==> src/rtl/hazard_stall_ctrl_pkg.sv <==
// Shared pipeline definitions: stall FSM encodings, the hard-wired zero register,
// and the bundle of per-stage hold/bubble/flush controls.
package hazard_stall_ctrl_pkg;

    typedef enum logic [1:0] {
        ST_RUN      = 2'd0,
        ST_MEM_WAIT = 2'd1,
        ST_ERROR    = 2'd2
    } state_e;

    localparam logic [4:0] REG_ZERO = 5'd0;

    typedef struct packed {
        logic pc_stall;
        logic if_id_stall;
        logic if_id_flush;
        logic load_stop_request;
        logic id_ex_stall;
        logic ex_mem_stall;
    } ctrl_t;

endpackage

==> src/rtl/hazard_stall_ctrl_load_use_detect.sv <==
// Load-use hazard compare: EX load whose non-zero destination matches a source read in ID.
// Pure combinational, zero latency.
module load_use_detect
    import hazard_stall_ctrl_pkg::*;
(
    input  logic       id_rsRead,
    input  logic [4:0] id_rsAddr,
    input  logic       id_rtRead,
    input  logic [4:0] id_rtAddr,
    input  logic       ex_isLoad,
    input  logic [4:0] ex_regWriteAddr,
    output logic       load_use
);

    logic rs_hit;
    logic rt_hit;

    assign rs_hit   = id_rsRead && (id_rsAddr == ex_regWriteAddr);
    assign rt_hit   = id_rtRead && (id_rtAddr == ex_regWriteAddr);
    assign load_use = ex_isLoad && (ex_regWriteAddr != REG_ZERO) && (rs_hit || rt_hit);

endmodule

==> src/rtl/hazard_stall_ctrl.sv <==
// Central stall/flush controller: load-use bubbles, memory-wait holds, branch flushes,
// memory-wait timeout tracking and a saturating stall-cycle counter.
module hazard_stall_ctrl
    import hazard_stall_ctrl_pkg::*;
#(
    parameter int MEM_TIMEOUT = 16,
    parameter int CNT_W       = 32
) (
    input  logic             clk,
    input  logic             rst,
    input  logic             id_rsRead,
    input  logic [4:0]       id_rsAddr,
    input  logic             id_rtRead,
    input  logic [4:0]       id_rtAddr,
    input  logic             ex_isLoad,
    input  logic [4:0]       ex_regWriteAddr,
    input  logic             id_branchTaken,
    input  logic             mem_req,
    input  logic             mem_ready,
    output logic             pc_stall,
    output logic             if_id_stall,
    output logic             if_id_flush,
    output logic             load_stop_request,
    output logic             id_ex_stall,
    output logic             ex_mem_stall,
    output logic             mem_timeout_err,
    output logic [CNT_W-1:0] stall_count
);

    localparam int TW = $clog2(MEM_TIMEOUT + 1);

    state_e           state_q, state_d;
    logic [TW-1:0]    wait_timer_q, wait_timer_d;
    logic             err_q, err_d;
    logic [CNT_W-1:0] cnt_q, cnt_d;
    logic             mem_wait;
    logic             load_use;
    ctrl_t            ctrl;

    load_use_detect u_load_use_detect (
        .id_rsRead       (id_rsRead),
        .id_rsAddr       (id_rsAddr),
        .id_rtRead       (id_rtRead),
        .id_rtAddr       (id_rtAddr),
        .ex_isLoad       (ex_isLoad),
        .ex_regWriteAddr (ex_regWriteAddr),
        .load_use        (load_use)
    );

    assign mem_wait = mem_req && !mem_ready;

    always_comb begin
        state_d      = state_q;
        wait_timer_d = wait_timer_q;
        err_d        = err_q;
        case (state_q)
            ST_RUN: begin
                if (mem_wait) begin
                    state_d      = ST_MEM_WAIT;
                    wait_timer_d = TW'(1);
                end
            end
            ST_MEM_WAIT: begin
                if (mem_ready) begin
                    state_d      = ST_RUN;
                    wait_timer_d = '0;
                end else begin
                    wait_timer_d = wait_timer_q + TW'(1);
                    if (wait_timer_q == TW'(MEM_TIMEOUT - 1)) begin
                        state_d = ST_ERROR;
                        err_d   = 1'b1;
                    end
                end
            end
            ST_ERROR: ;
            default: state_d = ST_RUN;
        endcase
    end

    // Hold beats bubble: while the memory stalls, EX must keep its load rather than lose it.
    always_comb begin
        ctrl = '0;
        if (!rst) begin
            if (state_q == ST_ERROR || mem_wait) begin
                ctrl.pc_stall     = 1'b1;
                ctrl.if_id_stall  = 1'b1;
                ctrl.id_ex_stall  = 1'b1;
                ctrl.ex_mem_stall = 1'b1;
            end else if (load_use) begin
                ctrl.pc_stall          = 1'b1;
                ctrl.if_id_stall       = 1'b1;
                ctrl.load_stop_request = 1'b1;
            end else if (id_branchTaken) begin
                ctrl.if_id_flush = 1'b1;
            end
        end
    end

    always_comb begin
        cnt_d = cnt_q;
        if (ctrl.pc_stall && (cnt_q != '1)) begin
            cnt_d = cnt_q + CNT_W'(1);
        end
    end

    always_ff @(posedge clk) begin
        if (rst) begin
            state_q      <= ST_RUN;
            wait_timer_q <= '0;
            err_q        <= 1'b0;
            cnt_q        <= '0;
        end else begin
            state_q      <= state_d;
            wait_timer_q <= wait_timer_d;
            err_q        <= err_d;
            cnt_q        <= cnt_d;
        end
    end

    assign pc_stall          = ctrl.pc_stall;
    assign if_id_stall       = ctrl.if_id_stall;
    assign if_id_flush       = ctrl.if_id_flush;
    assign load_stop_request = ctrl.load_stop_request;
    assign id_ex_stall       = ctrl.id_ex_stall;
    assign ex_mem_stall      = ctrl.ex_mem_stall;
    assign mem_timeout_err   = err_q;
    assign stall_count       = cnt_q;

endmodule

==> config.mk <==
export PLATFORM = asap7
export DESIGN_NAME = hazard_stall_ctrl
export DESIGN_NICKNAME = d
export VERILOG_FILES = /design/src/rtl/hazard_stall_ctrl_pkg.sv /design/src/rtl/hazard_stall_ctrl_load_use_detect.sv /design/src/rtl/hazard_stall_ctrl.sv
export SDC_FILE = /design/constraint.sdc
export NUM_CORES = 1
export LEC_CHECK = 0
export ABC_AREA = 0
export BUFFER_PORTS_ARGS = -buffer_cell BUFx2_ASAP7_75t_R
export CELL_PAD_IN_SITES_DETAIL_PLACEMENT = 2
export CELL_PAD_IN_SITES_GLOBAL_PLACEMENT = 2
export CORE_ASPECT_RATIO = 1.25
export CORE_MARGIN = 1
export CORE_UTILIZATION = 34
export CORNER = BC
export DETAILED_ROUTE_END_ITERATION = 7
export PLACE_DENSITY_LB_ADDON = 0.1
export REMOVE_ABC_BUFFERS = 1
export SLEW_MARGIN = 15
export SYNTH_ARGS = -nofsm -noshare
export SYNTH_HDL_FRONTEND = slang
export SYNTH_SLANG_ARGS = --single-unit
==> constraint.sdc <==
# times in ps, capacitances in fF
create_clock -name clk -period 365 [get_ports clk]
set_clock_uncertainty 20 [all_clocks]
set_input_delay 18.25 -clock clk [delete_from_list [all_inputs] [get_ports clk]]
set_output_delay 18.25 -clock clk [all_outputs]
set_load 1 [all_outputs]
==> results.ini, run 1 <==
[setup_path]
crit_chain=OR5x1 -> OR4x2 -> OR3x1 -> OA21x2 -> OAI21x1 -> BUFx6f -> OR3x1 -> AND3x1
arrival_ps=337
crit_top_cell=OR3x1
worst_ep_required_time_ps=380
crit_path_start_kind=flip-flop
end_kind=flip-flop
crit_path_top_delay_cell=DFFHQNx1
slowest_delay_ps=49
crit_type=reg -> reg
crit_fanout=21

[route]
ant_nets=0
drt-total-wl_um=773
drt_iter0_drc=58
wl_per_cell_um=1.876
vias=2515
drc=0
routed_via_density=6.104
drt_pass1_iterations=2

[place]
place.gp.congestion=0.5433
dp_hpwl_um=574.9
placed_area_sq_um=38.97
numPortBuffers=61

[floorplanning]
core_sq_um=94.48
rows=40
die_x_um=10.80
die_h_um=13.00
dieArea_sq_um=140.3
pin_count=62
initial_core_util_pct=34.81

[timing]
final_hold_viol_count=0
fin_crit_sh_pct=88.13
drv_slew=0
setup-tns-final_ps=0
rsz0062_at_grt=no
finalCriticalPeriod_ps=321.7
worst_slew_pin_slew_ps=124.1
fmax_ghz=3.109
setup_viol=0
slew_headroom_pct=61.21
holdWs_ps=2.201

[layout]
nNetsFinal=354
drive_gt1_share_pct=41.27
layout_commonest_cell=BUFx2
final_core_util_pct=42.65
final_cell_mix=BUFx2, INVx1, DFFHQNx1
fin_area_sq_um=40.30
syn2layout_area_growth_pct=22.52
diodes=0

[yosys]
synth_cells=266
ys_types=28
synth-seq-area-share_pct=35.46
synth_area_leaders=DFFHQNx1, INVx1, XNOR2x2
synth_seq_cells=40
synth_top_cell_by_area=DFFHQNx1
yosysWarnings=1
synth_area_sq_um=32.89
synth_top_area_share_pct=35.46
syn_area_per_cell_sq_um=0.1237

[flow_run]
drv_cap=0

[cts]
cts_tree=built
clockBufferDepth=2
cts_buffers=5
cts_num_sinks=40
postCtsSetupBuffers=0
ctsResizeCount=0
root_buffer=BUFx4
clk_pin_slew_worst_paths_ps=19
h-tree-depth=2
clock_latency_ps=43

[power_and_ir_drop]
powerDensity_mw_per_mm2=7682
ir_drop_mv=1.831
total_power_mw=0.3096
p_leak_nw=25.24

[min_path]
hold_path.class=in -> reg

[global_route]
grt_max_degree=28
grt_usage_pct=7.026
grt_pass1_vias=2684
grt_pass1_wl_um=1229
overflow=0

[outcome]
status=completed

==> report_power, final <==
group / leakage, nW / internal [mW] / switching [mW]
combinational: 18.0 / 0.0185 / 0.0182
sequential: 6.59 / 0.166 / 0.00128
clock: 0.603 / 0.0475 / 0.0585
==> cells by family (layout without fill, tap and decap cells) <==
| family | after synthesis | after routing | share of synthesized area (%) |
|---|---|---|---|
| flops | 40 | 40 | 35.46 |
| simple gates | 86 | 86 | 24.87 |
| buf+inv | 59 | 125 | 9.220 |
| compound gates | 70 | 70 | 25.09 |
| xor+xnor | 11 | 11 | 5.363 |
==> per-stage QoR <==
step	worst slack, ps	cells
2_1_floorplan	55.04	253
4_1_cts	42.74	412
6_report	43.34	412
3_3_place_gp	45.10	397
5_1_grt	34.80	412
3_5_place_dp	41.69	397
==> final cells by class <==
type | count | area (sq um)
Sequential cell | 40 | 11.66
Timing Repair Buffer | 71 | 5.278
Multi-Input combinational cell | 167 | 18.20
Tap cell | 80 | 2.333
Inverter | 46 | 2.012
Clock buffer | 7 | 0.7436
Fill cell | 651 | 54.18
Clock inverter | 1 | 0.07290
==> registers in the layout, indices dropped and copies added (netlist names) <==
signal           cells
state_q              2
mem_timeout_err      1
wait_timer_q         5
stall_count         32
==> layer usage <==
metal / routed length [um] / track usage (%) / vias up
M7: 0 / 0 / -
M3: 410 / 15.53 / 87
M1: - / - / 1041
M5: 27 / 2.251 / 0
M2: 276 / 12.90 / 1351
M6: 0 / 0 / 0
M4: 60 / 3.382 / 36
==> path summary, 6_finish.rpt <==
path / start / endpoint / slack (ps) / cells after the start
max: stall_count[4] / stall_count[25] / 43 / 8
min: mem_ready / wait_timer_q[1] / 2 / 5
max reg2reg: stall_count[4] / stall_count[25] / 43 / 8
min reg2reg: mem_timeout_err / mem_timeout_err / 18 / 1
==> Yosys cell counts <==
library cell / number
INVx1: 46
DFFHQNx1: 40
OR3x1: 19
AND3x1: 15
AO21x1: 15
NOR2x1: 13
OA211x2: 13
OAI21x1: 13
OA21x2: 12
XNOR2x2: 11
BUFx2: 10
OR4x1: 10
AOI21x1: 9
AND2x2: 7
NAND2x1: 4
OR3x4: 4
AO31x2: 3
AOI211x1: 3
OR4x2: 3
OR5x1: 3
AND4x1: 2
AOI221x1: 2
BUFx3: 2
OR2x2: 2
OR3x2: 2
BUFx4f: 1
NOR3x1: 1
OR2x4: 1
==> timing repair <==
action / 4_1_cts / 5_1_grt
setup endpoints to repair: 0 / 0
hold endpoints to repair: 16 / 0
hold buffers: 7 / 0
==> worst max-delay path, delay by kind of cell (launching register included) <==
family / cells / cell delay [ps]
DFF: 1 / 49
buffers and inverters: 1 / 30
and+or+nand+nor: 5 / 158
AOI/OAI and AO/OA: 2 / 52
Power figures use the tool's default switching activity.
==> run 2: changes to the inputs <==
--- a/config.mk
+++ b/config.mk
@@ -7,6 +7,7 @@
 export LEC_CHECK = 0
 export ABC_AREA = 0
 export BUFFER_PORTS_ARGS = -buffer_cell BUFx2_ASAP7_75t_R
+export CAP_MARGIN = 0
 export CELL_PAD_IN_SITES_DETAIL_PLACEMENT = 2
 export CELL_PAD_IN_SITES_GLOBAL_PLACEMENT = 2
 export CORE_ASPECT_RATIO = 1.25
==> constraint.sdc (replaced) <==
# times in ps, capacitances in fF
create_clock -name clk -period 350 [get_ports clk]
set_clock_uncertainty 20 [all_clocks]
set_input_delay 17.5 -clock clk [delete_from_list [all_inputs] [get_ports clk]]
set_output_delay 17.5 -clock clk [all_outputs]
set_load 1 [all_outputs]
==> run 2 against run 1 <==
  * Non-clock buffer count increased by 1
  * Register-to-register slack got worse by 4 ps
  * Power increased by 5.3%
  * Die area did not move
  * Maximum frequency up 3.4%
  * Clock power is 7% higher
==> results.ini, run 2 (synthesized netlist as in run 1, its figures left out) <==
[timing]
final_hold_viol_count=0
setup-tns-final_ps=0
fmax_ghz=3.215
fin_crit_sh_pct=88.87
finalCriticalPeriod_ps=311.1
setup_slack_ps=38.94
drv_slew=0
worst_slew_pin_slew_ps=68.55
setup_viol=0
rsz0062_at_grt=no
slew_headroom_pct=78.58

[cts]
cts_tree=built
cts_buffers=5
clk_pin_slew_worst_paths_ps=17
cts_num_sinks=40
clock_latency_ps=42
root_buffer=BUFx4
h-tree-depth=2
ctsResizeCount=0
clockBufferDepth=2

[setup_path]
crit_type=reg -> reg
slowest_delay_ps=48
crit_chain=OR5x1 -> OR4x2 -> OR3x2 -> OR4x2 -> OR3x2 -> OR3x1 -> AOI221x1
crit_path_start_kind=flip-flop
end_kind=flip-flop
critPathBufInv=0
crit_path_top_delay_cell=DFFHQNx1
worst_ep_required_time_ps=360
arrival_ps=321
crit_fanout=6
cp_top_family=simple AND/OR/NAND/NOR gates

[place]
place.gp.congestion=0.5488
numPortBuffers=61
placed_cells=398
dp_hpwl_um=579.6
pre_cts_slack_ps=38.11

[floorplanning]
core_sq_um=94.48
initial_core_util_pct=34.81
rows=40
die_x_um=10.80
dieArea_sq_um=140.3
pin_count=62
die_h_um=13.00

[global_route]
overflow=0
grt_pass1_wl_um=1236
grt_usage_pct=7.046
grt_pass1_vias=2623
grt_max_degree=28

[layout]
diodes=0
drive_gt1_share_pct=41.27
final_core_util_pct=42.69
syn2layout_area_growth_pct=22.61
final_cell_mix=BUFx2, INVx1, DFFHQNx1
largest_reg_flops=32
final_cells=412
nNetsFinal=355
layout_commonest_cell=BUFx2

[route]
drt-total-wl_um=756
wl_per_cell_um=1.835
drc=0
drt_iter0_drc=36
routed_via_density=6.029
ant_nets=0
drt_pass1_iterations=4
vias=2484

[min_path]
hold_path.class=in -> reg

[flow_run]
drv_cap=0

[outcome]
status=completed

[power_and_ir_drop]
ir_drop_mv=2.193
powerDensity_mw_per_mm2=8084
p_leak_nw=25.29

[run 2: cell types whose count changed in the layout (fill, tap and decap cells not counted), sizes merged]
| cell | before | now |
|---|---|---|
| INV | 47 | 46 |
| BUF | 78 | 79 |
[run 2: worst register-to-register path, delay by kind of cell (launching register included)]
kind               cells  stage delay (ps)
AOI/OAI and AO/OA      1               11
DFF                    1               48
and+or+nand+nor        6              221
[run 2: through the flow]
| stage | area, sq um | hold WS [ps] | power, mW |
|---|---|---|---|
| after floorplan | 31.87 | -7.766 | 0.2030 |
| after global placement | 39.00 | 16.24 | 0.2176 |
| after detailed placement | 39.00 | 17.14 | 0.2180 |
| after CTS | 40.26 | 0.01885 | 0.3285 |
| after global routing | 40.33 | 1.748 | 0.3342 |
| final | 40.33 | 0.7190 | 0.3260 |
[run 2: cell type report]
| class | instances | area [sq um] |
|---|---|---|
| clock buffer | 7 | 0.8165 |
| sequential | 40 | 11.66 |
| timing repair buffer | 72 | 5.307 |
| multi-input combinational | 167 | 18.20 |
| inverter | 46 | 2.012 |
| fill | 635 | 54.15 |
| tap | 80 | 2.333 |
[run 2: final timing paths]
kind	from	depth (start not counted)	slack, ps	endpoint
setup reg to reg	stall_count[4]	7	39	stall_count[28]
hold reg to reg	mem_timeout_err	1	17	mem_timeout_err
hold / removal	mem_ready	5	0.7	wait_timer_q[3]
setup / recovery	stall_count[4]	7	39	stall_count[28]
[run 2: power by group]
group	switching (mW)	leakage, nW	internal [mW]	total, mW
sequential	0.00135	6.59	0.173	0.174
combinational	0.0190	18.0	0.0193	0.0383
clock	0.0563	0.652	0.0572	0.113
total	0.0766	25.3	0.249	0.326
[run 2: routing by layer]
metal	track usage, %	wire [um]	vias up	share of wire [%]
M7	0	0	-	0
M6	0	0	0	0
M5	2.401	34	0	4.5
M4	3.530	63	36	8.3
M3	14.95	387	90	51
M2	13.44	271	1316	36
M1	-	-	1042	-
[run 2: repair_timing]
| action | 4_1_cts | 5_1_grt |
|---|---|---|
| hold buffers | 6 | 1 |
| setup buffers | 0 | 0 |
| hold endpoints to repair | 15 | 1 |
==> run 3: changes to the inputs <==
==> constraint.sdc (replaced) <==
# times in ps, capacitances in fF
create_clock -name clk -period 321 [get_ports clk]
set_clock_uncertainty 20 [all_clocks]
set_input_delay 16.05 -clock clk [delete_from_list [all_inputs] [get_ports clk]]
set_output_delay 16.05 -clock clk [all_outputs]
set_load 1 [all_outputs]
==> run 3 against run 2 <==
  * Core utilization up 0.65 points
  * Global-route usage up 0.20 points
  * Via count up 3.6%
  * Count of clock-buffer cells in the layout up 1
  * Sequential share of layout area down 0.43 points
  * Die area unchanged
  * First-iteration DRC count up 31%
  * Combinational power up 13%
  * Non-clock buffer count up 7
  * Highest routed layer unchanged
==> results.ini, run 3 (synthesized netlist as in run 1, its figures left out) <==
[global_route]
grt_usage_pct=7.246
overflow=0
grt_max_degree=28
grt_pass1_wl_um=1278
grt_pass1_vias=2751

[power_and_ir_drop]
p_leak_nw=26.16
powerDensity_mw_per_mm2=8502
p_sw_share_pct=24.27
p_seq_share_pct=54.6
intPower_mw=0.2636
pwr-share-clk_pct=33.0
power_switching_mw=0.08448
ir_drop_mv=2.246
p_comb_share_pct=12.4

[min_path]
min_path_cells=5
hold_path.class=in -> reg

[layout]
layout_commonest_cell=BUFx2
final_core_util_pct=43.33
final_cell_mix=BUFx2, INVx1, DFFHQNx1
final.fill_count=658
final_cells=420
drive_gt1_share_pct=42.65
syn2layout_area_growth_pct=24.47
diodes=0
nNetsFinal=362
largest_reg_flops=32

[route]
vias=2573
drc=0
ant_nets=0
drt_iter0_drc=47
drt_pass1_iterations=3
wl_per_cell_um=1.826
drt-total-wl_um=767
routed_via_density=6.126

[cts]
clock_latency_ps=42
clockBufferDepth=2
h-tree-depth=2
cts_buffers=5
clk_pin_slew_worst_paths_ps=17
postCtsSetupBuffers=0
root_buffer=BUFx4
cts_tree=built
cts_num_sinks=40

[setup_path]
crit_fanout=10
arrival_ps=312
crit_path_start_kind=flip-flop
rrSetupSlack_ps=24
ff2ff_path_depth=8
crit_type=reg -> reg
worst_ep_required_time_ps=336
end_kind=flip-flop

[timing]
fin_crit_sh_pct=92.58
drv_slew=0
rsz0062_at_grt=no
slew_headroom_pct=77.79
worst_slew_pin_slew_ps=71.06
final_hold_viol_count=0
finalCriticalPeriod_ps=297.2
setup_viol=0
setup-tns-final_ps=0
holdWs_ps=11.49
fmax_ghz=3.365

[floorplanning]
pin_count=62
initial_core_util_pct=34.81
die_h_um=13.00
rows=40
dieArea_sq_um=140.3
core_sq_um=94.48
die_x_um=10.80

[flow_run]
drv_cap=0

[outcome]
status=completed

[place]
dp_hpwl_um=594.9
place.gp.congestion=0.5475
numPortBuffers=61
placed_cells=404

-- run 3: per-layer routing --
| layer | global-route usage [%] | vias up | routed length, um | part of all wire, % |
|---|---|---|---|---|
| M5 | 2.461 | 0 | 32 | 4.2 |
| M2 | 13.89 | 1397 | 283 | 37 |
| M3 | 15.73 | 83 | 397 | 52 |
| M1 | - | 1057 | - | - |
| M7 | 0 | - | 0 | 0 |
| M6 | 0 | 0 | 0 | 0 |
| M4 | 3.085 | 36 | 54 | 7.0 |
-- run 3: per-stage QoR --
stage / power (mW) / setup slack (ps) / instance area, sq um
global route: 0.3597 / 13.41 / 40.94
global placement: 0.2384 / 23.56 / 39.58
finish: 0.3481 / 23.82 / 40.94
floorplan: 0.2214 / 11.04 / 31.87
CTS: 0.3522 / 23.72 / 40.94
detailed placement: 0.2387 / 19.89 / 39.58
-- run 3: area by class of cell --
type | count | area [sq um] | area share (%)
inverter | 46 | 2.012 | 4.915
timing repair buffer | 79 | 5.963 | 14.57
sequential | 40 | 11.66 | 28.49
clock buffer | 8 | 0.7727 | 1.887
multi-input combinational | 167 | 18.20 | 44.44
tap | 80 | 2.333 | 5.698
-- run 3: worst paths after layout --
| check | start | end |
|---|---|---|
| worst min register to register | mem_timeout_err | mem_timeout_err |
| worst max register to register | stall_count[3] | stall_count[25] |
| worst min-delay path | rst | mem_timeout_err |
| worst max-delay path | stall_count[3] | stall_count[25] |
-- run 3: worst max-delay path, cell delays in order (launching register included) --
cell,delay [ps]
DFFHQNx1,42
OR5x1,44
OR4x2,41
OR3x1,33
OA21x2,24
OAI21x1,18
BUFx3,29
OR3x1,18
AND3x1,19
-- run 3: power groups by stage --
stage	logic (mW)	registers, mW	clock network (mW)
5_1_grt	0.0456	0.190	0.125
3_5_place_dp	0.0418	0.197	0
4_1_cts	0.0437	0.190	0.119
3_3_place_gp	0.0415	0.197	0
2_1_floorplan	0.0241	0.197	0
6_report	0.0433	0.190	0.115
-- run 3: repair_timing --
| item | in CTS | in global routing |
|---|---|---|
| hold buffers | 8 | 0 |
| hold endpoints to repair | 15 | 0 |
| setup endpoints to repair | 0 | 0 |
| gates resized for setup | 0 | 0 |
